**src/rtl/sprite_palette_pkg.sv**
```systemverilog
// Shared types and reset contents for the sprite palette unit.
package sprite_palette_pkg;

    typedef enum logic [1:0] {
        IDLE,
        FADING,
        DARK
    } fade_state_t;

    localparam int DEFAULT_ENTRIES = 16;

    // Packed {R,G,B}, one nibble per component.
    localparam logic [11:0] DEFAULT_PALETTE [DEFAULT_ENTRIES] = '{
        12'hF92, 12'hFFF, 12'h621, 12'hFF0, 12'hF31, 12'hE97, 12'h555, 12'hFB1,
        12'h221, 12'hE64, 12'hF71, 12'hAAA, 12'hFED, 12'hFD0, 12'hFBB, 12'hA32
    };

endpackage

```
**src/rtl/palette_scale.sv**
```systemverilog
// Scales one colour component by a brightness level; full level is identity.
module palette_scale
    import sprite_palette_pkg::*;
#(
    parameter int COMP_W = 4
) (
    input  logic [COMP_W-1:0] comp_i,
    input  logic [COMP_W-1:0] level_i,
    output logic [COMP_W-1:0] scaled_o
);

    function automatic logic [COMP_W-1:0] scale(input logic [COMP_W-1:0] c,
                                                input logic [COMP_W-1:0] l);
        logic [2*COMP_W-1:0] prod;
        prod = (2*COMP_W)'(c) * ((2*COMP_W)'(l) + (2*COMP_W)'(1));
        return prod[2*COMP_W-1:COMP_W];
    endfunction

    assign scaled_o = scale(comp_i, level_i);

endmodule

```
**src/rtl/sprite_palette_unit.sv**
```systemverilog
// Banked colour palette with 2-cycle lookup pipeline and a frame-stepped fade-out.
module sprite_palette_unit
    import sprite_palette_pkg::*;
#(
    parameter int IDX_W      = 4,
    parameter int COMP_W     = 4,
    parameter int NUM_BANKS  = 2,
    parameter int TRANSP_IDX = 0
) (
    input  logic                         Clk,
    input  logic                         Reset_n,
    input  logic                         in_valid,
    input  logic [$clog2(NUM_BANKS)-1:0] in_bank,
    input  logic [IDX_W-1:0]             in_index,
    input  logic                         wr_en,
    input  logic [$clog2(NUM_BANKS)-1:0] wr_bank,
    input  logic [IDX_W-1:0]             wr_index,
    input  logic [3*COMP_W-1:0]          wr_data,
    input  logic                         fade_start,
    input  logic                         fade_restore,
    input  logic                         fade_tick,
    output logic                         out_valid,
    output logic [COMP_W-1:0]            red,
    output logic [COMP_W-1:0]            green,
    output logic [COMP_W-1:0]            blue,
    output logic                         out_transparent,
    output logic                         fade_busy,
    output logic [COMP_W-1:0]            brightness
);

    localparam int BANK_W  = $clog2(NUM_BANKS);
    localparam int DEPTH   = 2**IDX_W;
    localparam int ENTRY_W = 3*COMP_W;
    localparam logic [COMP_W-1:0] BRIGHT_MAX = '1;

    function automatic logic [ENTRY_W-1:0] default_entry(input int idx);
        logic [11:0] p;
        if (idx >= DEFAULT_ENTRIES) return '0;
        p = DEFAULT_PALETTE[idx];
        return {COMP_W'(p[11:8]), COMP_W'(p[7:4]), COMP_W'(p[3:0])};
    endfunction

    // Bank-select codes that name a real bank; covers non-power-of-two bank counts.
    function automatic logic [2**BANK_W-1:0] bank_ok_mask();
        logic [2**BANK_W-1:0] m;
        for (int b = 0; b < 2**BANK_W; b++) m[b] = (b < NUM_BANKS);
        return m;
    endfunction

    localparam logic [2**BANK_W-1:0] BANK_OK = bank_ok_mask();

    logic [ENTRY_W-1:0] pal_q [NUM_BANKS][DEPTH];

    always_ff @(posedge Clk or negedge Reset_n) begin
        if (!Reset_n) begin
            for (int b = 0; b < NUM_BANKS; b++)
                for (int i = 0; i < DEPTH; i++)
                    pal_q[b][i] <= default_entry(i);
        end else if (wr_en && BANK_OK[wr_bank]) begin
            pal_q[wr_bank][wr_index] <= wr_data;
        end
    end

    // Fade control
    fade_state_t         state_q, state_d;
    logic [COMP_W-1:0]   bright_q, bright_d;

    always_comb begin
        state_d  = state_q;
        bright_d = bright_q;
        if (fade_restore) begin
            state_d  = IDLE;
            bright_d = BRIGHT_MAX;
        end else begin
            case (state_q)
                IDLE:   if (fade_start) state_d = FADING;
                FADING: if (fade_tick) begin
                    if (bright_q != '0) bright_d = bright_q - COMP_W'(1);
                    if (bright_q <= COMP_W'(1)) state_d = DARK;
                end
                DARK:   ;
                default: state_d = IDLE;
            endcase
        end
    end

    always_ff @(posedge Clk or negedge Reset_n) begin
        if (!Reset_n) begin
            state_q  <= IDLE;
            bright_q <= BRIGHT_MAX;
        end else begin
            state_q  <= state_d;
            bright_q <= bright_d;
        end
    end

    // Stage 1: read the bank entry (pre-write value) and flag transparency
    logic               rd_ok;
    logic [ENTRY_W-1:0] rd_entry;
    logic               rd_transp;
    logic               vld_p1_q, transp_p1_q;
    logic [ENTRY_W-1:0] rgb_p1_q;

    assign rd_ok     = BANK_OK[in_bank];
    assign rd_entry  = rd_ok ? pal_q[in_bank][in_index] : '0;
    assign rd_transp = !rd_ok || (in_index == IDX_W'(TRANSP_IDX));

    always_ff @(posedge Clk or negedge Reset_n) begin
        if (!Reset_n) begin
            vld_p1_q    <= 1'b0;
            rgb_p1_q    <= '0;
            transp_p1_q <= 1'b0;
        end else begin
            vld_p1_q <= in_valid;
            if (in_valid) begin
                rgb_p1_q    <= rd_entry;
                transp_p1_q <= rd_transp;
            end
        end
    end

    // Stage 2: scale by the brightness held during this stage
    logic [COMP_W-1:0]  r_scaled, g_scaled, b_scaled;
    logic               vld_p2_q, transp_p2_q;
    logic [ENTRY_W-1:0] rgb_p2_q;

    palette_scale #(.COMP_W(COMP_W)) u_scale_r (
        .comp_i(rgb_p1_q[3*COMP_W-1:2*COMP_W]), .level_i(bright_q), .scaled_o(r_scaled));
    palette_scale #(.COMP_W(COMP_W)) u_scale_g (
        .comp_i(rgb_p1_q[2*COMP_W-1:COMP_W]),   .level_i(bright_q), .scaled_o(g_scaled));
    palette_scale #(.COMP_W(COMP_W)) u_scale_b (
        .comp_i(rgb_p1_q[COMP_W-1:0]),          .level_i(bright_q), .scaled_o(b_scaled));

    always_ff @(posedge Clk or negedge Reset_n) begin
        if (!Reset_n) begin
            vld_p2_q    <= 1'b0;
            rgb_p2_q    <= '0;
            transp_p2_q <= 1'b0;
        end else begin
            vld_p2_q <= vld_p1_q;
            if (vld_p1_q) begin
                rgb_p2_q    <= {r_scaled, g_scaled, b_scaled};
                transp_p2_q <= transp_p1_q;
            end
        end
    end

    assign out_valid       = vld_p2_q;
    assign red             = rgb_p2_q[3*COMP_W-1:2*COMP_W];
    assign green           = rgb_p2_q[2*COMP_W-1:COMP_W];
    assign blue            = rgb_p2_q[COMP_W-1:0];
    assign out_transparent = transp_p2_q;
    assign fade_busy       = (state_q == FADING);
    assign brightness      = bright_q;

endmodule

```
**config.mk**
```make
export PLATFORM = asap7
export DESIGN_NAME = sprite_palette_unit
export DESIGN_NICKNAME = d
export VERILOG_FILES = /design/src/rtl/sprite_palette_pkg.sv /design/src/rtl/palette_scale.sv /design/src/rtl/sprite_palette_unit.sv
export SDC_FILE = /design/constraint.sdc
export NUM_CORES = 1
export LEC_CHECK = 0
export BUFFER_PORTS_ARGS = -buffer_cell BUFx2_ASAP7_75t_R
export CAP_MARGIN = 20
export CORE_UTILIZATION = 35
export CORNER = TC
export DETAILED_ROUTE_END_ITERATION = 16
export PLACE_DENSITY_LB_ADDON = 0.3
export RECOVER_POWER = 50
export SLEW_MARGIN = 5
export SYNTH_ARGS = -nofsm -noshare
export SYNTH_HDL_FRONTEND = slang
export SYNTH_SLANG_ARGS = --single-unit
```
**constraint.sdc**
```tcl
# times in ps, capacitances in fF
create_clock -name Clk -period 685 [get_ports Clk]
set_input_delay 68.5 -clock Clk [delete_from_list [all_inputs] [get_ports Clk]]
set_output_delay 68.5 -clock Clk [all_outputs]
set_load 1 [all_outputs]
```
======== Word-level counts from Yosys, hierarchy flattened ========
Index checks and enable logic that the tools add are counted.
operators by class
  add/subtract/negate cells ............... 2
  bitwise logic cells ..................... 4
  multiply operators ...................... 3
  reductions and logical operators ........ 13
  $lt $le $gt $ge ......................... 9
  multiplexer cells ....................... 23
  equality and inequality tests ........... 6
operators with widths
  kind                                                 count
  two-way mux 192 bit                                  4
  bitwise mux 384 bit                                  1
  demux 192 bit (select 1 bit)                         1
  binary-select mux 12 bit (select 4 bit)              1
  demux 12 bit (select 4 bit)                          1
  two-way mux 12 bit                                   4
  multiplier 4 x 8 -> 8 bit                            3
  two-way mux 4 bit                                    4
  >= comparator 5 bit, second input constant           2
  NOT 4 -> 5 bit                                       2
  two-way mux 2 bit                                    4
  != test 3 bit, second input constant                 2
  case mux 2 bit (3 select lines)                      1
  nonzero test 2 bit                                   3
  adder 4 x 1 -> 5 bit, second input constant          1
  < comparator 5 x 1 -> 1 bit, second input constant   1
  >= comparator 2 bit, second input constant           2
  <= comparator 4 x 1 -> 1 bit, second input constant  1
  zero test 4 bit                                      1
  < comparator 1 x 2 -> 1 bit, second input constant   2
  NOT 1 -> 2 bit                                       2
  AND reduction 4 bit                                  1
  nonzero test 4 bit                                   1
  subtractor 4 x 1 -> 4 bit, second input constant     1
  11 further kinds                                     14
word-level totals
  logic and storage cells ................. 100
  output and inout port bits .............. 19
  bits of input ports ..................... 29
  bits in registers ....................... 418

======== Logic depth before layout (Yosys ltp) ========
Gate-level depths: netlist (run 1).
  depth in word-level cells ............... 8
  mapped depth ............................ 15
  gate-level depth less buffers ........... 12

======== Modules after synthesis ========
From an unflattened synthesis (run 1), not the netlist that was laid out.
second synthesis, totals
  cell total of the unflattened synthesis .. 2,478
  area total of the unflattened synthesis .. 345.007 sq um
modules (own cells, without submodules)
  module                         cells each  instances  area an instance (sq um)  seq. area each (sq um)
  sprite_palette_unit            2,221       1          316.444                   158.455
  palette_scale (u_scale_b ...)  87          2          9.477                     0.000
  palette_scale (u_scale_r)      83          1          9.608                     0.000

======== Least setup slack after synthesis (run 1) ========
Ideal clock, no wire load.
  path kind ............................... register to register
  from .................................... reg bright_q[2] (netlist: brightness[2])
  to ...................................... reg rgb_p2_q[10]
  arrival time ............................ 577.5 ps
  path slack .............................. 88.4 ps
  buffers on the path ..................... 2
  cell stages (with the launch flop) ...... 15
  library setup time ...................... 19.1 ps
  clock period less this slack ............ 596.6 ps
  cells stage by stage .................... DFFASRHQNx1 > BUFx6f > NOR3x1 > XNOR2x2 > NOR2x1 > FAx1 > OR4x1 > OA211x2 > BUFx3 > AO32x1 > FAx1 > FAx1 > XNOR2x2 > XNOR2x1 > AO21x1
between the ends
  cells in the longest elaborated chain, start to end .. 2
RTL lines
  element                    line                        source
  from (decl)                sprite_palette_unit.sv:66   logic [COMP_W-1:0] bright_q, bright_d;
  from (signal assigned)     sprite_palette_unit.sv:93   bright_q <= bright_d;
  adder 4 x 1 -> 5 bit       palette_scale.sv:15         prod = (2*COMP_W)'(c) * ((2*COMP_W)'(l) + (2*COMP_W)'(1));
  multiplier 4 x 8 -> 8 bit  palette_scale.sv:15
  to (signal assigned)       sprite_palette_unit.sv:142  rgb_p2_q <= {r_scaled, g_scaled, b_scaled};
  to (decl)                  sprite_palette_unit.sv:125  logic [ENTRY_W-1:0] rgb_p2_q;
Every way passes these cells.
A chain may end at the register's enable or synchronous reset.

======== Final worst setup path (run 1) ========
  from .................................... reg bright_q[0] (netlist: brightness[0])
  to ...................................... reg rgb_p2_q[10]
The elaborated chain is that of the path after synthesis.

==> results of run 1 <==
-- power by group through the flow --
stage                     clock, mW  combinational [mW]  sequential (mW)
final                         0.586               0.554            0.961
after global routing          0.614               0.582            0.969
after CTS                     0.592               0.552            0.960
after detailed placement          0               0.549            0.974
after global placement            0               0.543            0.972
after floorplan                   0               0.489            0.956
-- cells by family (layout without fill, tap and decap cells) --
group / after synthesis / count (layout) / synth area share (%)
AND/OR/NAND/NOR: 769 / 769 / 19.96
XOR/XNOR: 20 / 20 / 0.9515
AO/OA/AOI/OAI: 792 / 792 / 24.33
adder cells (fa/ha/maj): 12 / 12 / 0.6528
other: 1 / 418 / 0.01280
buffers and inverters: 420 / 317 / 7.715
flip-flops: 418 / 418 / 46.37
-- registers in the layout, summed over array words and instances (netlist names) --
register         cells
brightness           4
rgb_p1_q            12
out_transparent      1
out_valid            1
rgb_p2_q            12
vld_p1_q             1
transp_p1_q          1
state_q              2
pal_q              384
-- per-layer routing --
layer  wire [µm]  vias up  track usage [%]
M7             0        -                0
M6             0        0                0
M5           119        2            1.085
M4           826       79            1.547
M3          4052     1572            17.68
M2          3302    13951            22.45
M1             -     8345                -
-- worst paths after layout --
check / start / end / slack, ps
hold / removal: in_valid / vld_p1_q$_DFF_PN0_ / 8
setup reg to reg: brightness[0]$_DFFE_PN1P_ / rgb_p2_q[10]$_DFFE_PN0P_ / 62
min in group asynchronous: Reset_n / pal_q[90]$_DFFE_PN0P_ / 76
hold reg to reg: rgb_p2_q[11]$_DFFE_PN0P_ / rgb_p2_q[11]$_DFFE_PN0P_ / 57
setup / recovery: brightness[0]$_DFFE_PN1P_ / rgb_p2_q[10]$_DFFE_PN0P_ / 62
max in group asynchronous: Reset_n / pal_q[296]$_DFFE_PN1P_ / 141
-- worst max-delay path, delay by kind of cell, from the launching register on --
family | cells | cell delay [ps]
XOR/XNOR | 3 | 117
AO/OA/AOI/OAI | 3 | 106
flip-flops | 1 | 67
adder cells (fa/ha/maj) | 3 | 167
AND/OR/NAND/NOR | 2 | 68
buffers and inverters | 1 | 67
-- placed cells by master, fill, tap and decap left out, drive strengths merged, types with 41 or more instances in the layout --
cell type	count
AND2	50
TIEHI	418
INV	204
NOR2	194
BUF	111
OR2	41
OA211	178
AND3	97
AO21	321
DFFASRHQN	418
OA21	204
NAND2	300
-- what timing repair did --
action,4_1_cts,5_1_grt
hold buffers,4,0
setup endpoints to repair,0,0
resized for setup,0,0
endpoints found under the hold margin,56,0
-- area by class of cell --
class                      count  share of cell area [%]
inverter                     193                   2.330
tap                          288                   2.282
clock inverter                13                  0.4636
tie                          418                   4.969
clock buffer                  35                   2.647
sequential                   418                   43.06
multi-input combinational   1593                   42.62
timing repair buffer          76                   1.625
-- stage by stage --
step	instances	instance area [µm²]
6_report	3034	368.0
3_3_place_gp	2982	356.8
4_1_cts	3034	368.5
5_1_grt	3034	368.0
2_1_floorplan	2849	359.9
3_5_place_dp	2982	356.8
==> summary.md, run 1 <==
| Metric | Value |
|---|---|
| Synth area leader | `DFFASRHQNx1` |
| Die outline area | `1105 µm²` |
| Power density over the cells | `5711 nW/µm²` |
| Area of the multi-input gates | `156.8 µm²` |
| Clk buf depth | `3` |
| Post-synthesis sequential area ratio | `46.37%` |
| Worst-Skew Late Latency | `around 100 ps` |
| Dominant cells by area after synthesis | `DFFASRHQNx1 46%, AO21x1 8.2%, NAND2x1 7.7%, OA21x2 6.1%, OA211x2 6.1%` |
| Layout area overhead | `7.689%` |
| Drt first pass iters | `4` |
| CTS tree | `built` |
| Clock power frac | `27.9%` |
| Critical Path, Cell by Cell | `BUFx2 > XNOR2x2 > NOR2x1 > FAx1 > OR4x1 > OA211x2 > AO32x1 > FAx1 > FAx1 > XNOR2x2 > XNOR2x1 > AO21x1` |
| Grt ovf | `0` |
| Clock transition at path regs | `19 ps` |
| IO buf count | `47` |
| Avg Cell Area, Syn | `0.1405 µm²` |
| Final setup violation count | `0` |
| Post-synth cell types | `44` |
| GRT Overall Usage | `8.760%` |
| Number of DRC markers in iteration 0 | `601` |
| Commonest cells post-synth | `418 x DFFASRHQNx1, 321 x AO21x1, 300 x NAND2x1` |
| Setup crit end kind | `flop` |
| Pre-CTS setup slack | `90.58 ps` |
| Core Region | `969.1 µm²` |
| Maximum level of the CTS H-tree | `1` |
| Seq cells post-synth | `around 420` |
| Switching power | `about 0.64 mW` |
| Number of clock sinks | `418` |
| WL/cell | `2.736 µm` |
| Logic pwr share | `26.4%` |
| Peak VDD IR | `2.925 mV` |
| Critical path class | `flop to flop` |
| IO Pins | `48` |
| Final Hold Viols | `0` |
| Hold WS | `slightly above 8 ps` |
| Least-Margin Pin Slew | `521.1 ps` |
| Vias in the first global route | `20895` |
| Synth top area share | `46.37%` |
| Final ANT Viol Nets | `0` |
| Final WL | `8300 µm` |
| Net Sw Frac | `30.55%` |
| Final GP Congestion | `0.5733` |
| Crit path max fanout | `26` |
| Async S/R FF share, synth | `between 90% and 100%` |
| Util after Layout | `37.97%` |
| Antenna cells | `0` |
| Result of the run | `complete, but fails checks` |
| Largest stage delay on the critical path | `91 ps` |
| Crit path top cell by count | `FAx1` |
| CP required | `761 ps` |
| Via count | `between 20000 and 25000` |
| Leakage power | `235.9 nW` |
| # DRC | `0` |
| Final TNS setup | `0 ps` |
| Clk Tree Root Cell | `BUFx8` |
| Most common flop cell mapped by yosys | `DFFASRHQNx1` |
| Setup Skew | `12.55 ps` |
| Initial Utilization | `35.26%` |
| CTS buffer count | `26` |
| Max transition margin | `-62.84%` |
| Filler Cells Inserted | `4536` |
| WP data arrival | `699 ps` |
| # Post-CTS Setup Buffers | `0` |
| Count leader, synth | `DFFASRHQNx1` |
| Highest Clock Rate | `1.604 GHz` |
| Avg Vias per Cell | `7.894` |
| Mapped Area | `341.7 µm²` |
| Cell Int Power | `~1.5 mW` |
| Max-Cap Viols | `2` |
| DP HPWL | `4995 µm` |
| Yosys warnings | `1` |
| Die height | `33.25 µm` |
| RSZ-0062 raised after global routing | `false` |
| Die X | `33.25 µm` |
| Share of cells above drive strength 1 | `23.53%` |
| Reg area | `158.5 µm²` |
| Max-slew violations | `325` |
| First-pass GRT wire length | `about 12000 µm` |
| Pwr Total | `2.102 mW` |
| Failing checks | `max-capacitance violations, max-slew violations` |
| Worst Hold Class | `input pin to flop` |
| FP Rows | `115` |
| Largest net degree at the start of global routing | `94` |
| Crit share post-route | `91.00%` |
| Mapped Cells | `2432` |
| Crit path time final | `roughly 620 ps` |
| WHS Path Cells | `2` |
| CP max stage cell | `FAx1` |
| CP Launch Type | `flop` |
| Worst-case reg-to-reg path depth | `12` |
| NumNets Final | `2764` |
| Part of the power in registers | `about 46%` |
| Final setup margin | `61.67 ps` |
Power figures use the tool's default switching activity.
==> run 2: changes to the inputs <==
--- a/config.mk
+++ b/config.mk
@@ -10,7 +10,7 @@
 export CORE_UTILIZATION = 35
 export CORNER = TC
 export DETAILED_ROUTE_END_ITERATION = 16
-export PLACE_DENSITY_LB_ADDON = 0.3
+export PLACE_DENSITY = 0.49
 export RECOVER_POWER = 50
 export SLEW_MARGIN = 5
 export SYNTH_ARGS = -nofsm -noshare
==> summary.md, run 2 (synthesized netlist as in run 1, its figures left out) <==
| Metric | Value |
|---|---|
| Final Hold Viols | `0 (unchanged)` |
| Initial Utilization | `35.26% (unchanged)` |
| WL/cell | `2.887 µm (+5.5%)` |
| WP data arrival | `700 ps (about the same)` |
| DP Area | `357.1 µm² (about the same)` |
| Clk buf depth | `3 (unchanged)` |
| Max reg flops | `384 (unchanged)` |
| Pwr Total | `2.096 mW (-0.27%)` |
| DP HPWL | `5289 µm (+5.9%)` |
| R2r startpoint | `brightness[0]$_DFFE_PN1P_` |
| Final WL | `8772 µm (+5.7%)` |
| # DRC | `0 (unchanged)` |
| IO buf count | `47 (unchanged)` |
| Clock power frac | `27.7% (-0.2 points)` |
| Drt first pass iters | `5 (+1)` |
| Via count | `23912 (-0.15%)` |
| Max-slew violations | `320 (-1.5%)` |
| Number of DRC markers in iteration 0 | `619 (+3.0%)` |
| First-pass GRT wire length | `12970 µm (+4.5%)` |
| Largest Register | `pal_q` |
| Fin area | `367.9 µm² (about the same)` |
| Least-Margin Pin Slew | `604.3 ps (+83.18 ps)` |
| Hold path startpoint | `in_valid` |
| Top flop regs | `pal_q (384), rgb_p1_q (12), rgb_p2_q (12)` |
| Final setup violation count | `0 (unchanged)` |
| Hold worst-path end | `vld_p1_q$_DFF_PN0_` |
| Worst-case reg-to-reg path depth | `12 (unchanged)` |
| NumNets Final | `2768 (+0.14%)` |
| Peak VDD IR | `2.183 mV (-25%)` |
| Highest Clock Rate | `1.612 GHz (+0.48%)` |
| Die X | `33.25 µm (unchanged)` |
| Leakage power | `236.1 nW (about the same)` |
| GRT Overall Usage | `9.290% (+0.53 points)` |
| Failing checks | `max-capacitance violations, max-slew violations` |
| CTS tree | `built` |
| Commonest non-fill, non-tap cells in the layout | `418 x DFFASRHQNx1, 418 x TIEHIx1, 321 x AO21x1` |
| RR Endpoint | `rgb_p2_q[10]$_DFFE_PN0P_` |
| CP Launch Type | `flop` |
| Maximum level of the CTS H-tree | `1 (unchanged)` |
| Part of the power in registers | `45.8% (about the same)` |
| Layout area overhead | `7.680% (about the same)` |
| Max-Cap Viols | `1 (-1)` |
| Final ANT Viol Nets | `0 (unchanged)` |
| Crit path max fanout | `26 (unchanged)` |
| Crit share post-route | `90.56% (-0.43 points)` |
| Final TNS setup | `0 ps (unchanged)` |
| Clock transition at path regs | `18 ps (about the same)` |
| Grt ovf | `0 (unchanged)` |
| Worst Hold Class | `input pin to flop` |
| Crit path time final | `620.4 ps (-2.964 ps)` |
| Critical path class | `flop to flop` |
| WHS Path Cells | `2 (unchanged)` |
| Net Sw Frac | `30.59% (+0.039 points)` |
| R2r setup slk | `65 ps (+3 ps)` |
| CP required | `765 ps (+4 ps)` |
| Logic pwr share | `26.5% (about the same)` |
| Antenna cells | `0 (unchanged)` |
| Vias in the first global route | `21325 (+2.1%)` |
| Share of cells above drive strength 1 | `23.64% (+0.11 points)` |
| Result of the run | `complete, but fails checks` |
| Cells resized by post-CTS repair | `0 (unchanged)` |
| FP Rows | `115 (unchanged)` |
| Cell Int Power | `1.455 mW (-0.32%)` |
| Setup Skew | `12.44 ps (-0.1059 ps)` |
| Setup crit end kind | `flop` |
| IO Pins | `48 (unchanged)` |
| Final GP Congestion | `0.5639 (-1.6%)` |
| CTS buffer count | `26 (unchanged)` |
| Power density over the cells | `5696 nW/µm² (-0.26%)` |
| Worst-Skew Late Latency | `102 ps (about the same)` |
| RSZ-0062 raised after global routing | `false` |
| Number of clock sinks | `418 (unchanged)` |
| Avg Vias per Cell | `7.871 (-0.29%)` |
| Max transition margin | `-88.83% (-26 points)` |
| Largest net degree at the start of global routing | `130 (+38%)` |
| Hold WS | `11.80 ps (+3.670 ps)` |
| Clk Tree Root Cell | `BUFx8` |
| Die height | `33.25 µm (unchanged)` |
| Core Region | `969.1 µm² (unchanged)` |
| Switching power | `0.6411 mW (-0.14%)` |
| Die outline area | `1105 µm² (unchanged)` |
==> run 2: cell types whose count changed in the layout (fill, tap and decap cells not counted), sizes merged <==
cell	before	now
CKINVDC	2	1
BUF	111	117
INV	204	203
==> run 2: layer usage <==
metal	up-vias	routed length (µm)	GRT usage (%)
M7	-	0	0
M6	0	0	0
M5	0	104	0.9060
M4	92	648	1.306
M3	1231	4273	18.93
M2	14239	3745	24.15
M1	8350	-	-
==> run 2: power by group through the flow <==
stage	sequential (mW)	combinational, mW	clock (mW)
floorplan	0.956	0.489	0
global placement	0.973	0.547	0
detailed placement	0.973	0.552	0
CTS	0.959	0.556	0.590
global route	0.968	0.586	0.612
finish	0.960	0.556	0.580
==> run 2: how the worst max path moves through the flow <==
stage	end	start
after global routing	rgb_p2_q[10]$_DFFE_PN0P_	brightness[0]$_DFFE_PN1P_
final	rgb_p2_q[10]$_DFFE_PN0P_	brightness[0]$_DFFE_PN1P_
after floorplan	rgb_p2_q[10]$_DFFE_PN0P_	brightness[2]$_DFFE_PN1P_
after detailed placement	rgb_p2_q[10]$_DFFE_PN0P_	brightness[0]$_DFFE_PN1P_
after global placement	rgb_p2_q[10]$_DFFE_PN0P_	brightness[1]$_DFFE_PN1P_
after CTS	rgb_p2_q[10]$_DFFE_PN0P_	brightness[0]$_DFFE_PN1P_
==> run 2: repair_timing <==
| item | in CTS | in global routing |
|---|---|---|
| endpoints found under the setup margin | 0 | 0 |
| endpoints found under the hold margin | 49 | 0 |
| hold buffers | 5 | 0 |
| setup buffers | 0 | 0 |
==> run 2: layout make-up <==
type	instances	area, µm²
fillers	4678	601.2
flip-flops and latches	418	158.5
multi-input cells	1593	156.8
tie cells	418	18.28
clock buffers	37	9.667
inverters	193	8.573
well taps	288	8.398
repair buffers	80	6.459
clock inverters	11	1.268
==> run 2: worst max-delay path, stage by stage (launching register included) <==
cell and delay (ps):
DFFASRHQNx1 68, BUFx2 67, XNOR2x2 60, NOR2x1 17
FAx1 89, OR4x1 50, OA211x2 46, AO32x1 41
FAx1 45, FAx1 30, XNOR2x2 36, XNOR2x1 21
AO21x1 20
==> run 2: per-stage QoR <==
| step | std cells | utilization (%) | setup WS (ps) |
|---|---|---|---|
| after floorplan | 2849 | - | 88.41 |
| after global placement | 2984 | 36.84 | 85.81 |
| after detailed placement | 2984 | 36.84 | 79.99 |
| after CTS | 3037 | 38.01 | 75.68 |
| after global routing | 3038 | 37.97 | 48.55 |
| final | 3038 | 37.97 | 64.63 |
==> run 3: changes to the inputs <==
--- a/config.mk
+++ b/config.mk
@@ -15,4 +15,6 @@
 export SLEW_MARGIN = 5
 export SYNTH_ARGS = -nofsm -noshare
 export SYNTH_HDL_FRONTEND = slang
+export SYNTH_HIERARCHICAL = 1
+export SYNTH_MINIMUM_KEEP_SIZE = 0
 export SYNTH_SLANG_ARGS = --single-unit
==> summary.md, run 3 <==
| Metric | Value |
|---|---|
| R2r startpoint | `brightness[1]$_DFFE_PN1P_` |
| Part of the power in registers | `46.1% (+0.3 points)` |
| Mapped Area | `345.0 µm² (+0.97%)` |
| RSZ-0062 raised after global routing | `false` |
| Filler Cells Inserted | `4789 (+2.4%)` |
| Largest net degree at the start of global routing | `119 (-8.5%)` |
| Vias in the first global route | `21024 (-1.4%)` |
| Crit share post-route | `90.36% (-0.21 points)` |
| IO Pins | `48 (unchanged)` |
| Post-synthesis sequential area ratio | `45.93% (-0.44 points)` |
| Dpl cells | `3029 (+1.5%)` |
| CTS buffer count | `25 (-3.8%)` |
| Least-Margin Pin Slew | `588.6 ps (-15.63 ps)` |
| Peak VDD IR | `2.248 mV (+3.0%)` |
| Final ANT Viol Nets | `0 (unchanged)` |
| Die height | `33.40 µm (+0.45%)` |
| Final setup violation count | `0 (unchanged)` |
| Grt ovf | `0 (unchanged)` |
| Max-Cap Viols | `1 (unchanged)` |
| WHS Path Cells | `3 (+1)` |
| Setup crit end kind | `flop` |
| Reg area | `158.5 µm² (unchanged)` |
| Failing checks | `max-capacitance violations, max-slew violations` |
| FP Rows | `115 (unchanged)` |
| Top flop regs | `pal_q (384), rgb_p1_q (12), rgb_p2_q (12)` |
| Crit path time final | `618.9 ps (-1.428 ps)` |
| Area of the multi-input gates | `158.3 µm² (+0.90%)` |
| Commonest cells post-synth | `418 x DFFASRHQNx1, 351 x NAND2x1, 293 x AO21x1` |
| # Post-CTS Setup Buffers | `0 (unchanged)` |
| IO buf count | `47 (unchanged)` |
| Post-CTS Hold Fix Bufs | `4 (-1)` |
| Hold worst-path end | `brightness[0]$_DFFE_PN1P_` |
| Leakage power | `239.2 nW (+1.3%)` |
| Number of DRC markers in iteration 0 | `582 (-6.0%)` |
| Final GP Congestion | `0.5599 (-0.71%)` |
| Async S/R FF share, synth | `100.0% (unchanged)` |
| Max reg flops | `384 (unchanged)` |
| WL/cell | `2.809 µm (-2.7%)` |
| Drt first pass iters | `4 (-1)` |
| Worst Hold Class | `input pin to flop` |
| Maximum level of the CTS H-tree | `1 (unchanged)` |
| GRT Overall Usage | `9.104% (-0.19 points)` |
| Highest Clock Rate | `1.616 GHz (+0.23%)` |
| Post-synth cell types | `48 (+9.1%)` |
| Synth top area share | `45.93% (-0.44 points)` |
| Number of clock sinks | `418 (unchanged)` |
| Crit-path leading delay family | `simple AND/OR/NAND/NOR gates` |
| Crit path max fanout | `15 (-42%)` |
| Largest stage delay on the critical path | `83 ps (-5 ps)` |
| Most common flop cell mapped by yosys | `DFFASRHQNx1` |
| Max transition margin | `-83.95% (+4.9 points)` |
| Yosys warnings | `35 (+34)` |
| Initial Utilization | `35.48% (+0.22 points)` |
| Synth area leader | `DFFASRHQNx1` |
| Seq cells post-synth | `418 (unchanged)` |
| Clk buf depth | `3 (unchanged)` |
| Setup Skew | `12.49 ps (+0.04680 ps)` |
| WP buf/inv | `2 (+1)` |
| Final TNS setup | `0 ps (unchanged)` |
| NumNets Final | `2811 (+1.6%)` |
| Via count | `24078 (+0.69%)` |
| Power density over the cells | `5649 nW/µm² (-0.83%)` |
| Final Non-Filler Cells | `3079 (+1.3%)` |
| Cells resized by post-CTS repair | `0 (unchanged)` |
| Final Hold Viols | `0 (unchanged)` |
| CP required | `775 ps (+10 ps)` |
| Critical Path, Cell by Cell | `INVx1 > BUFx3 > NAND2x1 > XNOR2x2 > AND2x2 > FAx1 > XNOR2x2 > AOI21x1 > FAx1 > AND2x2 > OA31x2 > AO32x1 > OR4x1 > AO21x1` |
| CP Launch Type | `flop` |
| DP HPWL | `5177 µm (-2.1%)` |
| Avg Cell Area, Syn | `0.1392 µm² (-0.91%)` |
| Final setup margin | `66.06 ps (+1.428 ps)` |
| Core Region | `972.5 µm² (+0.35%)` |
| CTS tree | `built` |
| Commonest non-fill, non-tap cells in the layout | `418 x DFFASRHQNx1, 418 x TIEHIx1, 351 x NAND2x1` |
| Avg Vias per Cell | `7.820 (-0.65%)` |
| Worst-Skew Late Latency | `102 ps (about the same)` |
| Hold path startpoint | `fade_tick` |
| Dominant cells by area after synthesis | `DFFASRHQNx1 46%, NAND2x1 8.9%, AO21x1 7.4%, OA21x2 6.4%, OA211x2 5.8%` |
| Pre-CTS setup slack | `76.00 ps (-3.994 ps)` |
| Critical path class | `flop to flop` |
| Max-slew violations | `165 (-48%)` |
| Antenna cells | `0 (unchanged)` |
| Die outline area | `1115 µm² (+0.91%)` |
| Switching power | `0.6403 mW (-0.13%)` |
| Worst-case reg-to-reg path depth | `14 (+2)` |
| First-pass GRT wire length | `12800 µm (-1.3%)` |
| RR Endpoint | `rgb_p2_q[7]$_DFFE_PN0P_` |
| Layout area overhead | `7.252%` |
| Mapped Cells | `2478 (+1.9%)` |
| R2r setup slk | `66 ps (about the same)` |
| Largest Register | `pal_q` |
| Final WL | `8650 µm (-1.4%)` |
| # DRC | `0 (unchanged)` |
| Cell Int Power | `1.450 mW (-0.33%)` |
| Clock power frac | `27.0% (-0.7 points)` |
| WP data arrival | `709 ps (+9 ps)` |
| CP max stage cell | `DFFASRHQNx1` |
| Share of cells above drive strength 1 | `23.97% (+0.33 points)` |
| Logic pwr share | `26.8% (+0.3 points)` |
| Clock transition at path regs | `17 ps (about the same)` |
| Clk Tree Root Cell | `BUFx8` |
| Count leader, synth | `DFFASRHQNx1` |
| Die X | `33.40 µm (+0.45%)` |
| Result of the run | `complete, but fails checks` |
| Net Sw Frac | `30.63% (+0.041 points)` |
[run 3: cell count changes after synthesis, moves of 9 or more]
| cell | delta |
|---|---|
| INVx1 | +40 |
| OR2x2 | -22 |
| AND4x1 | +32 |
| AND2x2 | +27 |
| AND3x1 | -60 |
| OR3x1 | -21 |
| OA21x2 | +12 |
| NAND2x1 | +51 |
| AOI211x1 | -11 |
| OR4x1 | +16 |
| AO21x1 | -28 |
| AO32x1 | +9 |
[run 3: worst max-delay path by stage]
| stage | start | slack (ps) | depth (start not counted) | end |
|---|---|---|---|---|
| after floorplan | brightness[1]$_DFFE_PN1P_ | 143 | 15 | rgb_p2_q[3]$_DFFE_PN0P_ |
| after global placement | brightness[1]$_DFFE_PN1P_ | 81 | 14 | rgb_p2_q[6]$_DFFE_PN0P_ |
| after detailed placement | brightness[1]$_DFFE_PN1P_ | 76 | 14 | rgb_p2_q[7]$_DFFE_PN0P_ |
| after CTS | brightness[1]$_DFFE_PN1P_ | 68 | 14 | rgb_p2_q[7]$_DFFE_PN0P_ |
| after global routing | brightness[1]$_DFFE_PN1P_ | 42 | 14 | rgb_p2_q[7]$_DFFE_PN0P_ |
| final | brightness[1]$_DFFE_PN1P_ | 66 | 14 | rgb_p2_q[7]$_DFFE_PN0P_ |
[run 3: worst min-delay path, cell delays in order]
cell,delay (ps)
BUFx2,17
AOI21x1,10
OR3x1,28
[run 3: layout make-up]
cell class                      count  share of cell area, %
Clock inverter                     10                 0.2443
Multi-Input combinational cell   1601                  42.77
Inverter                          232                  2.762
Tie cell                          418                  4.941
Timing Repair Buffer               77                  1.667
Sequential cell                   418                  42.82
Tap cell                          288                  2.270
Clock buffer                       35                  2.526
[run 3: per-layer routing]
layer	routed length [µm]	vias to the layer above	global-route usage, %
M1	-	8430	-
M2	3590	14277	23.14
M3	4234	1288	18.75
M4	655	83	1.232
M5	168	0	1.234
M6	0	0	0
M7	0	-	0
[run 3: cell families after synthesis]
group,synth area share [%]
and+or+nand+nor,20.73
AOI/OAI and AO/OA,23.10
buffers and inverters,8.190
DFF,45.93
xor gates and xnor gates,1.272
adders and majority gates,0.7649
other,0.01268
[run 3: power groups by stage]
stage | Combinational, mW | Sequential, mW | Clock, mW
3_3_place_gp | 0.554 | 0.977 | 0
6_report | 0.561 | 0.964 | 0.565
2_1_floorplan | 0.492 | 0.967 | 0
4_1_cts | 0.561 | 0.964 | 0.574
5_1_grt | 0.591 | 0.973 | 0.594
3_5_place_dp | 0.557 | 0.978 | 0
[run 3: metrics by stage]
step	util [%]	cell area [µm²]	total power, mW	hold slack (ps)
after floorplan	-	363.2	1.459	41.83
after global placement	37.01	359.9	1.531	58.92
after detailed placement	37.01	359.9	1.536	60.03
after CTS	38.09	370.4	2.099	1.435
after global routing	38.05	370.0	2.159	6.625
final	38.05	370.0	2.090	12.86
